$ cat src/rtl/led_status_manager_pkg.sv
// Shared types and constants for the board LED status manager and its error channels.
// Optional build macro: LED_DIM_EN (PWM dimming of steady LEDs).
package led_mgr_pkg;

    typedef enum logic [1:0] {
        OFF   = 2'b00,
        BLINK = 2'b01,
        ON    = 2'b10
    } chan_state_t;

    localparam logic MODE_STATUS = 1'b0;
    localparam logic MODE_DEBUG  = 1'b1;
    localparam int   PWM_W       = 4;

endpackage

$ cat src/rtl/led_err_channel.sv
// One sticky error channel: blinks for HOLD_CYC cycles after each new error, then stays lit.
// Optional build macro: LED_DIM_EN adds the dim_on gate applied to the steady state.
module led_err_channel
    import led_mgr_pkg::*;
#(
    parameter int HOLD_CYC = 150000000
) (
    input  logic clk,
    input  logic rst,
    input  logic set,
    input  logic clear,
    input  logic phase,
`ifdef LED_DIM_EN
    input  logic dim_on,
`endif
    output logic led,
    output logic active
);

    localparam int HW = $clog2(HOLD_CYC + 1);
    localparam logic [HW-1:0] HOLD_LOAD = HW'(HOLD_CYC - 1);

    chan_state_t   state_q, state_d;
    logic [HW-1:0] hold_q, hold_d;

    // Next state: clear beats a simultaneous set; a set always restarts the blink window.
    always_comb begin
        state_d = state_q;
        hold_d  = hold_q;
        if (clear) begin
            state_d = OFF;
            hold_d  = {HW{1'b0}};
        end else if (set) begin
            state_d = BLINK;
            hold_d  = HOLD_LOAD;
        end else begin
            case (state_q)
                OFF:   state_d = OFF;
                BLINK: begin
                    if (hold_q == {HW{1'b0}}) begin
                        state_d = ON;
                    end else begin
                        hold_d = hold_q - HW'(1);
                    end
                end
                ON:    state_d = ON;
                default: begin
                    state_d = OFF;
                    hold_d  = {HW{1'b0}};
                end
            endcase
        end
    end

    // State and hold counter registers.
    always_ff @(posedge clk or negedge rst) begin
        if (!rst) begin
            state_q <= OFF;
            hold_q  <= {HW{1'b0}};
        end else begin
            state_q <= state_d;
            hold_q  <= hold_d;
        end
    end

    // LED value for this channel; the top level registers it.
    always_comb begin
        led    = 1'b0;
        active = (state_q != OFF);
        case (state_q)
            OFF:   led = 1'b0;
            BLINK: led = phase;
`ifdef LED_DIM_EN
            ON:    led = dim_on;
`else
            ON:    led = 1'b1;
`endif
            default: led = 1'b0;
        endcase
    end

endmodule

$ cat src/rtl/led_status_manager.sv
// Board LED manager: sticky per-channel error flags with blink-on-new-error, cfg field and debug byte view.
// Optional build macro: LED_DIM_EN (adds DIM_DUTY and PWM dimming of steady channel and cfg LEDs).
module led_status_manager
    import led_mgr_pkg::*;
#(
    parameter int NUM_LEDS   = 16,
    parameter int NUM_ERR_CH = 6,
    parameter int DATA_W     = 8,
    parameter int CFG_W      = 8,
    parameter int BLINK_HALF = 25000000,
    parameter int HOLD_CYC   = 150000000
`ifdef LED_DIM_EN
    ,
    parameter int DIM_DUTY   = 4
`endif
) (
    input  logic                  clk,
    input  logic                  rst,
    input  logic                  debug_sel,
    input  logic [DATA_W-1:0]     data,
    input  logic                  data_valid,
    input  logic [NUM_ERR_CH-1:0] err,
    input  logic                  err_valid,
    input  logic                  err_clear,
    input  logic [CFG_W-1:0]      cfg,
    output logic [NUM_LEDS-1:0]   leds
);

    if ((NUM_ERR_CH + CFG_W > NUM_LEDS) || (DATA_W >= NUM_LEDS)) begin : g_bad_cfg
        $error("led_status_manager: channel/cfg/data fields do not fit in NUM_LEDS");
    end
`ifdef LED_DIM_EN
    if ((DIM_DUTY < 0) || (DIM_DUTY > 15)) begin : g_bad_duty
        $error("led_status_manager: DIM_DUTY must be 0..15");
    end
`endif

    localparam int PW = $clog2(BLINK_HALF + 1);
    localparam logic [PW-1:0] PRE_LAST = PW'(BLINK_HALF - 1);

    logic [PW-1:0]         pre_q, pre_d;
    logic                  phase_q, phase_d;
    logic [DATA_W-1:0]     data_q, data_d;
    logic [CFG_W-1:0]      cfg_q, cfg_d;
    logic [NUM_LEDS-1:0]   leds_q, leds_d;
    logic [NUM_ERR_CH-1:0] chan_led, chan_active;
    logic                  dim_on;

`ifdef LED_DIM_EN
    logic [PWM_W-1:0] pwm_q, pwm_d;

    // Free-running PWM counter for dimming steady LEDs.
    always_comb begin
        pwm_d  = pwm_q + PWM_W'(1);
        dim_on = (pwm_q < PWM_W'(DIM_DUTY));
    end

    // PWM counter register.
    always_ff @(posedge clk or negedge rst) begin
        if (!rst) begin
            pwm_q <= {PWM_W{1'b0}};
        end else begin
            pwm_q <= pwm_d;
        end
    end
`else
    assign dim_on = 1'b1;
`endif

    // Blink prescaler, debug byte capture and cfg sampling.
    always_comb begin
        if (pre_q == PRE_LAST) begin
            pre_d   = {PW{1'b0}};
            phase_d = ~phase_q;
        end else begin
            pre_d   = pre_q + PW'(1);
            phase_d = phase_q;
        end
        if (data_valid) begin
            data_d = data;
        end else begin
            data_d = data_q;
        end
        cfg_d = cfg;
    end

    for (genvar i = 0; i < NUM_ERR_CH; i++) begin : g_chan
        led_err_channel #(
            .HOLD_CYC (HOLD_CYC)
        ) u_chan (
            .clk    (clk),
            .rst    (rst),
            .set    (err_valid & err[i]),
            .clear  (err_clear),
            .phase  (phase_q),
`ifdef LED_DIM_EN
            .dim_on (dim_on),
`endif
            .led    (chan_led[i]),
            .active (chan_active[i])
        );
    end

    // View mux: debug_sel is used unregistered so a mode change lands on the next edge.
    always_comb begin
        leds_d = {NUM_LEDS{1'b0}};
        if (debug_sel == MODE_STATUS) begin
            leds_d[NUM_ERR_CH-1:0]      = chan_led;
            leds_d[NUM_LEDS-1 -: CFG_W] = cfg_q & {CFG_W{dim_on}};
        end else begin
            leds_d[DATA_W-1:0]  = data_q;
            leds_d[NUM_LEDS-1]  = |chan_active;
        end
    end

    // State and output registers.
    always_ff @(posedge clk or negedge rst) begin
        if (!rst) begin
            pre_q   <= {PW{1'b0}};
            phase_q <= 1'b0;
            data_q  <= {DATA_W{1'b0}};
            cfg_q   <= {CFG_W{1'b0}};
            leds_q  <= {NUM_LEDS{1'b0}};
        end else begin
            pre_q   <= pre_d;
            phase_q <= phase_d;
            data_q  <= data_d;
            cfg_q   <= cfg_d;
            leds_q  <= leds_d;
        end
    end

    assign leds = leds_q;

endmodule

$ cat config.mk
export PLATFORM = asap7
export DESIGN_NAME = led_status_manager
export DESIGN_NICKNAME = d
export VERILOG_FILES = /design/src/rtl/led_status_manager_pkg.sv /design/src/rtl/led_err_channel.sv /design/src/rtl/led_status_manager.sv
export SDC_FILE = /design/constraint.sdc
export NUM_CORES = 1
export LEC_CHECK = 0
export BUFFER_PORTS_ARGS = -buffer_cell BUFx2_ASAP7_75t_R
export CAP_MARGIN = 20
export CORE_ASPECT_RATIO = 0.5
export CORE_MARGIN = 2
export CORE_UTILIZATION = 64
export CORNER = WC
export DETAILED_ROUTE_END_ITERATION = 8
export PLACE_DENSITY_LB_ADDON = 0.05
export REMOVE_ABC_BUFFERS = 1
export SYNTH_ARGS = -nofsm -noshare
export SYNTH_HDL_FRONTEND = slang
export SYNTH_SLANG_ARGS = --single-unit
$ cat constraint.sdc
# times in ps, capacitances in fF
create_clock -name clk -period 760 [get_ports clk]
set_input_delay 152 -clock clk [delete_from_list [all_inputs] [get_ports clk]]
set_output_delay 152 -clock clk [all_outputs]
set_load 5 [all_outputs]
After elaboration in Yosys (flattened, before gate mapping)
Index checks and enable logic that the tools add are counted.

word-level totals
  register bits after elaboration = 238
  word-level logic and storage cells = 152

operators by class
  reductions and logical operators = 31
  eq/ne operators = 31
  bitwise logic cells = 7
  muxes and demuxes = 59
  add/subtract/negate cells = 7

operator list
  kind                                                                    number
  28-bit two-way mux                                                      18
  28-bit one-hot mux with 2 select lines                                  6
  28-bit zero test                                                        6
  28-bit by 1-bit subtractor with 28-bit output (second input constant)   6
  2-bit two-way mux                                                       19
  25-bit by 1-bit adder with 25-bit output (second input constant)        1
  25-bit equality test (second input constant)                            1
  25-bit two-way mux                                                      1
  4-bit by 2-bit != test with 1-bit output (second input constant)        6
  4-bit by 3-bit != test with 1-bit output (second input constant)        6
  2-bit one-hot mux with 2 select lines                                   6
  3-bit by 1-bit != test with 1-bit output (second input constant)        6
  2-bit by 1-bit equality test with 1-bit output (second input constant)  6
  2-bit equality test (second input constant)                             6
  2-bit zero test                                                         6
  1-bit one-hot mux with 2 select lines                                   6
  2-bit AND reduction                                                     6
  2-bit nonzero test                                                      6
  2-bit OR reduction                                                      6
  7-bit two-way mux                                                       1
  1-bit AND                                                               6
  6-bit two-way mux                                                       1
  6-bit OR reduction                                                      1
  1-bit two-way mux                                                       1
  1-bit inverter                                                          1

Depth between registers and ports, before layout
Gate-level depths: netlist of the first run.

  depth after elaboration = 5
  depth in mapped cells = 8

Modules after synthesis
A second synthesis of the first run with hierarchy kept.

unflattened totals
  cells, all modules = 1551
  area total of the unflattened synthesis = 218.598 um^2

by module, submodules not included
  module              area an instance (um^2)  cells an instance  sequential area each (um^2)  instances
  led_err_channel     30.151                   220                11.372                       6
  led_status_manager  37.689                   231                21.987                       1

Least setup slack after synthesis of the first run
No wires, ideal clock.

  path kind = input -> register
  from = input port err_valid
  to = register g_chan[5].u_chan.hold_q[18]
  buffers on the path = 2
  data required time = 726.2 ps
  data arrival time = 470.4 ps
  setup time = 33.8 ps
  slack = 255.8 ps
  stages on the path = 7
  path through = BUFx3 -> AND2x2 -> OR4x1 -> AOI21x1 -> BUFx6f -> AND3x1 -> AO21x2

on the way
  word-level cells in the longest chain between the ends = 3

RTL lines
  what                                                                                     line                      text
  start: declaration                                                                       led_status_manager.sv:23  input logic err_valid,
  1-bit AND (*)                                                                            led_status_manager.sv:93  .set (err_valid & err[i]),
  4-bit by 3-bit != test with 1-bit output (no source line), or another cell as far along  n/a
  2-bit AND reduction (no source line) or 28-bit two-way mux (tied branches)               n/a
  end signal: assignment                                                                   led_err_channel.sv:59     hold_q <= {HW{1'b0}};
  end signal: assignment                                                                   led_err_channel.sv:62     hold_q <= hold_d;
  end: declaration                                                                         led_err_channel.sv:24     logic [HW-1:0] hold_q, hold_d;

Mark *: on every way between the ends. The rest lies on a longest branch, timed or not.
A chain may end at the register's enable or synchronous reset.

Final worst setup path of the first run
  from = register g_chan[4].u_chan.hold_q[0]
  to = register g_chan[4].u_chan.hold_q[21]

on the way
  word-level cells in the longest chain between the ends = 5

RTL lines
  what                                           line                   text
  start: declaration                             led_err_channel.sv:24
  start signal: assignment                       led_err_channel.sv:59
  start signal: assignment                       led_err_channel.sv:62
  28-bit by 1-bit subtractor with 28-bit output  led_err_channel.sv:43  hold_d = hold_q - HW'(1);
  28-bit two-way mux                             led_err_channel.sv:40  if (hold_q == {HW{1'b0}}) begin
  28-bit one-hot mux with 2 select lines         led_err_channel.sv:37  case (state_q)
  28-bit two-way mux                             led_err_channel.sv:33  end else if (set) begin
  28-bit two-way mux                             led_err_channel.sv:30  if (clear) begin

Several ways; a longest one is shown, not always the timed one. The select of a mux whose other input is x is not followed.

==> impl_metrics.toml, run 1 <==
[sta]
finClkSkew_ps = 12.1
worst_pin_slew_ps = 256
max_clock_freq_mhz = 1610
slew_viol_final = 0
setup_viol = 0
slew_headroom = 0.200
min_period_over_period = 0.818
hold_viol_final = 0
fin_setup_tns_ps = 0
grt_setup_unrepaired = "false"
min_period_ps = 621

[job]
cap_violations = 0

[clock_network]
cts_root_buffer = "BUFx8"
ctsHoldBuffers = 0
cts_resized = 0
worstSkewPairLatency_ps = 120
clockBufferDepth = 3
cts_tree = "built"
clock-sinks = 238
path_clk_slew_ps = 27
numCtsBuffers = 14
cts_setup_buffers = 0
cts-htree-levels = 1

[synthesis]
yosysWarnings = 1
seq_area_frac_synth = 0.417
syn_area_per_cell_sq_um = 0.145
synth_area_sq_um = 216
syn-instance-count = 1492
ys_seq_elements = 238
yosysUniqueCellTypes = 47

[worst_setup_path]
worstReg2RegStart = "g_chan[4].u_chan.hold_q[0]"
path_max_fanout = 16
cp-endpoint = "g_chan[4].u_chan.hold_q[21]"
cp_common_cell = "AND4x1"
cp-startpoint = "g_chan[4].u_chan.hold_q[0]"
crit_buf_inv = 0
path_class = "flip-flop to flip-flop"
end_kind = "flip-flop"
required_ps = 862
r2r_slack_ps = 139
cp.depth = 5
worst-r2r-cell-count = 5
critPathTopFamily = "simple AND/OR/NAND/NOR gates"
start_kind = "flip-flop"
timing.rr.end = "g_chan[4].u_chan.hold_q[21]"
crit_chain = "AND4x1, AND4x1, NAND3x1, NAND2x1, OAI22x1"
crit_arrival_ps = 724
critPathSlowestCell = "NAND2x1"
crit_path_max_incr_delay_ps = 137

[pwr]
vdd_drop_max_v = 0.00249
p_per_area_nw_per_um2 = 3180
p_leak_nw = 2220
total_power_uw = 738

[min_path]
hold_class = "input pin to flip-flop"

[placement]
portBuffers = 43
globalplace.congestion = 0.589
dp.final_hpwl_mm = 3.11

[die]
io_pins = 44
rows = 47
die_x_um = 30.0
fp.dieH_um = 17.0
start_util = 0.657
core-area_sq_um = 329
die_area_sq_um = 510

[layout]
drive_gt1_frac = 0.183
area_growth_pct = 7.46
diodes = 0
multi_input_area_sq_um = 112
fill_cells = 1652
seq_area_sq_um = 90.2
layout.nets = 1738

[outcome]
status = "complete, no violations"

[detailed_routing]
vias = 16300
antenna_left = 0
firstDrtPassIters = 4
drt_iter0_drc = 667
wl_mm = 4.51
drc_errors = 0
wl_per_cell_um = 2.46
vias_per_cell = 8.87

[grt]
grt_max_degree = 84
grt_pass1_wl_mm = 7.20
overflow = 0
grt.total_usage = 0.104
first_global_vias = 14400
logic make-up (layout without fill, tap and decap cells):
logic type | after synthesis | after routing | synth area share
other cells | 1 | 238 | 0.000202
flops | 238 | 238 | 0.417
compound gates | 461 | 461 | 0.250
simple gates | 564 | 564 | 0.257
xor+xnor | 17 | 17 | 0.0126
buf+inv | 211 | 200 | 0.0627
Yosys cell counts (all sizes together):
cell type | count | area share
OA211 | 67 | 0.036
AOI21 | 71 | 0.038
AOI211 | 10 | 0.0081
OAI22 | 71 | 0.048
DFFASRHQN | 238 | 0.42
AOI22 | 3 | 0.0020
AO31 | 2 | 0.0022
BUF | 99 | 0.040
AO21 | 121 | 0.049
TIEHI | 1 | 0.00020
AO211 | 2 | 0.0022
OA21 | 29 | 0.014
NOR2 | 49 | 0.020
AO32 | 26 | 0.014
INV | 112 | 0.023
AND5 | 35 | 0.022
OR2 | 14 | 0.0058
AND4 | 123 | 0.058
AO22 | 16 | 0.010
NOR3 | 3 | 0.0022
AND3 | 129 | 0.053
XNOR2 | 1 | 0.00074
OAI21 | 33 | 0.018
NAND2 | 70 | 0.029
OR5 | 4 | 0.0022
XOR2 | 16 | 0.012
OR4 | 13 | 0.0064
AND2 | 64 | 0.026
AOI221 | 1 | 0.00094
OR3 | 38 | 0.015
AO221 | 7 | 0.0047
OA31 | 2 | 0.0020
NAND3 | 22 | 0.018
metal layers:
layer / wire length [um] / track usage
M7: 1 / 0.000451
M6: 0 / 0
M5: 132 / 0.0180
M4: 539 / 0.0174
M3: 2320 / 0.219
M2: 1520 / 0.249
worst min-delay path by stage:
stage	from	endpoint	slack (ps)	cells past startpoint
4_1_cts	cfg[4]	cfg_q[4]	30	1
3_3_place_gp	cfg_q[2]	leds[10]	72	1
2_1_floorplan	cfg_q[2]	leds[10]	71	1
3_5_place_dp	cfg_q[6]	leds[14]	73	1
5_1_grt	cfg[6]	cfg_q[6]	27	1
6_report	cfg[6]	cfg_q[6]	34	1
cell type report:
type                       count  area share
multi-input combinational   1042       0.484
sequential                   238       0.389
tie                          238      0.0448
clock buffer                  21      0.0225
timing repair buffer          64      0.0215
inverter                     112      0.0211
tap                          118      0.0148
clock inverter                 3     0.00320
cell usage in the layout, fill, tap and decap left out, types with 10 or more instances in the layout:
cell type    count
AND2x2          64
AND3x1         127
AND4x1         119
AND5x1          31
AO21x1         118
AO32x1          26
AOI211x1        10
AOI21x1         71
BUFx16f         12
BUFx2           60
DFFASRHQNx1    238
INVx1          112
NAND2x1         68
NAND3x1         20
NOR2x1          49
OA211x2         67
OA21x2          29
OAI21x1         33
OAI22x1         71
OR2x2           13
OR3x1           38
TIEHIx1        238
XOR2x2          16
power breakdown:
group	internal [mW]	switching, mW
logic	0.115	0.156
registers	0.219	0.0312
clock network	0.113	0.101
sequential cells by signal (all words and copies together) (netlist names):
signal                 count
cfg_q                      8
data_q                     8
g_chan.u_chan.hold_q     168
g_chan.u_chan.state_q     12
leds                      16
phase_q                    1
pre_q                     25
per-stage QoR:
step / cells / worst slack, ps / instance area (sq um) / utilization / hold slack (ps)
after global placement: 1812 / 128 / 226 / 0.688 / 71.7
after detailed placement: 1812 / 120 / 226 / 0.688 / 72.5
after floorplan: 1630 / 172 / 218 / - / 71.2
final: 1836 / 139 / 232 / 0.706 / 33.8
after global routing: 1836 / 122 / 232 / 0.706 / 27.3
after CTS: 1836 / 154 / 232 / 0.706 / 30.5
worst reg2reg max path, stage delays in order (launching register included):
cell and delay (ps):
DFFASRHQNx1 124, AND4x1 105, AND4x1 107, NAND3x1 81, NAND2x1 140, OAI22x1 48
Power figures use the tool's default switching activity.
==> run 2, diff against run 1 <==
ABC_AREA = 1   (was default)
clock period = 650 ps   (was 760 ps; I/O delays follow)
==> impl_metrics.toml, run 2 <==
[die]
core-area_sq_um = 386
die_x_um = 32.1
io_pins = 44
rows = 51
start_util = 0.655
die_area_sq_um = 580
fp.dieH_um = 18.1

[pwr]
power.internal_uw = 515
p_per_area_nw_per_um2 = 3310
p_seq_frac = 0.307
p_comb_frac = 0.418
vdd_drop_max_v = 0.00177
p_clk_frac = 0.275
p_leak_nw = 2740
switchingPower_uw = 379
swShare = 0.423
total_power_uw = 896

[placement]
portBuffers = 43
dp.final_hpwl_mm = 3.25
dp.cells = 2353
globalplace.congestion = 0.571

[worst_setup_path]
worstReg2RegStart = "g_chan[4].u_chan.hold_q[15]"
timing.rr.end = "g_chan[4].u_chan.hold_q[8]"
cp-startpoint = "g_chan[4].u_chan.hold_q[15]"
path_max_fanout = 18
start_kind = "flip-flop"
required_ps = 756
crit_arrival_ps = 643
worst-r2r-cell-count = 9
end_kind = "flip-flop"
r2r_slack_ps = 113
path_class = "flip-flop to flip-flop"

[clock_network]
path_clk_slew_ps = 26
cts-htree-levels = 1
ctsHoldBuffers = 0
cts_setup_buffers = 0
cts_root_buffer = "BUFx8"
numCtsBuffers = 14
clock-sinks = 238
cts_resized = 0
worstSkewPairLatency_ps = 120
clockBufferDepth = 3
cts_tree = "built"

[grt]
grt.total_usage = 0.0904
overflow = 0
first_global_vias = 15000
grt_max_degree = 82
grt_pass1_wl_mm = 7.17

[layout]
final_cells = 2376
area_growth_pct = 6.95
utilization = 0.701
top_register = "g_chan.u_chan.hold_q"
diodes = 0
largest_reg_flops = 168
final_cell_mix = "NAND2x1 (393), INVx1 (281), DFFASRHQNx1 (238), TIEHIx1 (238), OAI21x1 (226)"
final_common_cell = "NAND2x1"
drive_gt1_frac = 0.159
layout.nets = 2269

[synthesis]
seq_area_frac_synth = 0.357
syn_area_per_cell_sq_um = 0.128
syn-instance-count = 1976
yosysWarnings = 1
yosys.cell_count.top_type = "NAND2x1"
yosys-top-cells-count = "NAND2x1 (393), INVx1 (281), DFFASRHQNx1 (238), OAI21x1 (226), NOR2x1 (214)"
synth_area_sq_um = 253
synth.area.top_cells = "DFFASRHQNx1 (36%), NAND2x1 (14%), OAI21x1 (10%)"
yosysUniqueCellTypes = 32
netlist.area_leader.share = 0.357
synth_ff_type = "DFFASRHQNx1"
yosys.area.top_type = "DFFASRHQNx1"
ys_async_sr_fraction = 1.00
ys_seq_elements = 238

[detailed_routing]
dr_wl_m4_um = 345
vias = 16500
firstDrtPassIters = 4
highest_layer = "M5"
wl_mm = 4.33
antenna_left = 0
drc_errors = 0
wl_m2_mm = 1.70
vias_per_cell = 6.93
wl_m3_mm = 2.23
wl_per_cell_um = 1.82
drt_iter0_drc = 398

[sta]
slew_viol_final = 0
slew_headroom = 0.372
finClkSkew_ps = 11.1
worst_pin_slew_ps = 201
max_clock_freq_mhz = 1860
min_period_over_period = 0.825
fin_setup_tns_ps = 0
hold_viol_final = 0
setup_viol = 0
grt_setup_unrepaired = "false"
min_period_ps = 537

[min_path]
hold_class = "input pin to flip-flop"
min_to = "cfg_q[0]"
hold_start = "cfg[0]"
hold_depth = 1

[outcome]
status = "complete, no violations"

[job]
cap_violations = 0
## run 2: cells by family (layout without fill, tap and decap cells)
| group | Yosys count | after routing | synth area share |
|---|---|---|---|
| compound gates | 455 | 455 | 0.200 |
| xor+xnor | 63 | 63 | 0.0400 |
| other cells | 1 | 238 | 0.000173 |
| buf+inv | 350 | 385 | 0.0807 |
| simple gates | 869 | 869 | 0.323 |
| flops | 238 | 238 | 0.357 |
## run 2: critical path: stages (launching register included)
cell and delay (ps):
DFFASRHQNx1 125, NAND2x2 55, NOR2x1 46, NAND2x2 35, NOR2x1 37, NAND3x2 38, OAI21x1 31, BUFx2 83
NAND2x1 44, OAI21x1 23
## run 2: power groups by stage
| stage | Clock [mW] | Sequential (mW) | Combinational (mW) |
|---|---|---|---|
| finish | 0.247 | 0.275 | 0.375 |
| detailed placement | 0 | 0.280 | 0.373 |
| global placement | 0 | 0.279 | 0.371 |
| CTS | 0.249 | 0.275 | 0.375 |
| floorplan | 0 | 0.276 | 0.330 |
| global route | 0.260 | 0.276 | 0.394 |
## run 2: worst max-delay path by stage
stage / end / slack (ps)
final: g_chan[4].u_chan.hold_q[8] / 113
after global placement: g_chan[4].u_chan.hold_q[6] / 108
after CTS: g_chan[4].u_chan.hold_q[8] / 117
after detailed placement: g_chan[4].u_chan.hold_q[3] / 98
after floorplan: g_chan[2].u_chan.hold_q[19] / -145
after global routing: g_chan[4].u_chan.hold_q[8] / 93
## run 2: cell type report
cell class / count / area [sq um]
clock buffers: 19 / 5.00
clock inverters: 4 / 0.306
fillers: 2266 / 115
inverters: 289 / 12.8
multi-input cells: 1387 / 142
flip-flops and latches: 238 / 90.2
well taps: 128 / 3.73
tie cells: 238 / 10.4
repair buffers: 73 / 5.82
## run 2: layer usage
layer  track usage  up-vias
M1               -     6505
M2           0.220     9193
M3           0.194      703
M4          0.0141       70
M5         0.00891        0
M6               0        0
M7               0        -
## run 2: through the flow
| step | setup slack (ps) | hold WS [ps] | instance area [sq um] |
|---|---|---|---|
| after floorplan | -145 | 71.2 | 256 |
| after global placement | 108 | 71.5 | 265 |
| after detailed placement | 98.2 | 72.5 | 265 |
| after CTS | 117 | 7.15 | 270 |
| after global routing | 92.8 | 3.44 | 270 |
| final | 113 | 9.78 | 270 |
==> run 3, diff against run 2 <==
CORE_UTILIZATION = 57   (was 64)
clock period = 470 ps   (was 650 ps; I/O delays follow)
==> impl_metrics.toml, run 3 (synthesized netlist as in run 2, its figures left out) <==
[sta]
fin_setup_tns_ps = 0
slew_headroom = 0.221
setup_viol = 0
hold_viol_final = 5
min_period_over_period = 0.975
slew_viol_final = 0
finClkSkew_ps = 10.8
max_clock_freq_mhz = 2180
min_period_ps = 458
worst_pin_slew_ps = 249
worst_hold_slack_ps = -15.0

[detailed_routing]
vias = 17400
wl_per_cell_um = 1.77
firstDrtPassIters = 4
vias_per_cell = 6.69
drc_errors = 0
wl_mm = 4.59
antenna_left = 0
drt_iter0_drc = 333

[worst_setup_path]
path_class = "flip-flop to flip-flop"
crit_arrival_ps = 539
start_kind = "flip-flop"
end_kind = "flip-flop"
path_max_fanout = 10
required_ps = 550

[die]
rows = 54
io_pins = 44
core-area_sq_um = 433
start_util = 0.584
die_area_sq_um = 638
fp.dieH_um = 18.9
die_x_um = 33.8

[grt]
grt_busiest_layer = "M2"
use_m4 = 0.0121
grt_max_degree = 87
first_global_vias = 15900
groute.layer.m3.usage = 0.180
grt_pass1_wl_mm = 7.56
overflow = 0
grt.total_usage = 0.0862
grt_util_m2 = 0.213

[clock_network]
path_clk_slew_ps = 24
cts_tree = "built"
clock-sinks = 238
cts_root_buffer = "BUFx8"
cts-htree-levels = 1
worstSkewPairLatency_ps = 119
numCtsBuffers = 14
clockBufferDepth = 3

[layout]
largest_reg_flops = 168
final_cell_area_sq_um = 288
top_register = "g_chan.u_chan.hold_q"
final_cells = 2597
fill_cells = 2523
area_growth_pct = 14.0
layout.nets = 2481
drive_gt1_frac = 0.235
final_common_cell = "NAND2x1"
diodes = 0
final_cell_mix = "NAND2x1 (390), INVx1 (280), BUFx2 (251)"

[pwr]
vdd_drop_max_v = 0.00234
p_leak_nw = 3090
p_per_area_nw_per_um2 = 4510

[placement]
dp.final_hpwl_mm = 3.51
globalplace.congestion = 0.564
dp.cells = 2523
portBuffers = 43
place_area_sq_um = 278

[min_path]
hold_class = "input pin to async pin"

[job]
cap_violations = 0

[outcome]
status = "finished with violations"
failed_checks = "negative hold slack"
-- run 3: stage by stage --
step | hold WS (ps) | util | setup slack, ps | total power, mW
detailed placement | 72.3 | 0.642 | -1.04 | 0.933
CTS | 0.376 | 0.659 | -0.873 | 1.29
global route | 0.550 | 0.666 | -2.06 | 1.35
floorplan | 65.8 | - | -307 | 0.836
finish | -15.0 | 0.666 | 11.6 | 1.30
global placement | 71.6 | 0.642 | 8.85 | 0.930
-- run 3: critical path: stages (launching register included) --
cell         delay [ps]
DFFASRHQNx1         108
NAND2x2              48
NOR2x2               29
NAND2x2              38
NOR2x2               34
NAND3x2              38
OAI21x1              38
BUFx3                57
OAI21x1              26
-- run 3: area by class of cell --
class / count / area [sq um] / share of cell area
Tie cell: 238 / 10.4 / 0.0361
Clock buffer: 21 / 5.45 / 0.0189
Sequential cell: 238 / 90.2 / 0.313
Timing Repair Buffer: 285 / 22.7 / 0.0786
Tap cell: 136 / 3.97 / 0.0138
Inverter: 289 / 12.8 / 0.0443
Multi-Input combinational cell: 1387 / 143 / 0.495
Clock inverter: 3 / 0.248 / 0.000859
-- run 3: final timing paths --
kind,from,endpoint,slack [ps],depth (start not counted)
min in group clk,data[0],data_q[0],6,2
max reg2reg,g_chan[4].u_chan.hold_q[0],g_chan[4].u_chan.hold_q[26],12,8
min,rst,g_chan[0].u_chan.hold_q[10],-15,1
max,g_chan[4].u_chan.hold_q[0],g_chan[4].u_chan.hold_q[26],12,8
min reg2reg,cfg_q[1],leds[9],72,1
max in group asynchronous,rst,g_chan[3].u_chan.hold_q[9],280,2
-- run 3: layer usage --
layer | vias up | part of all wire | wire (um)
M3 | 669 | 0.51 | 2330
M4 | 80 | 0.067 | 306
M6 | 0 | 0 | 0
M1 | 6929 | - | -
M5 | 0 | 0.022 | 103
M2 | 9705 | 0.40 | 1860
M7 | - | 0 | 0
-- run 3: timing repair --
| item | 4_1_cts | 5_1_grt |
|---|---|---|
| resized for setup | 2 | 26 |
| endpoints found under the setup margin | 18 | 136 |
| pin swaps | 0 | 13 |
| hold buffers | 19 | 3 |
| setup buffers | 1 | 27 |
| endpoints found under the hold margin | 11 | 3 |
-- run 3: report_power, final --
| part | switching, mW | internal [mW] |
|---|---|---|
| combinational | 0.346 | 0.228 |
| sequential | 0.0256 | 0.341 |
| clock | 0.166 | 0.191 |
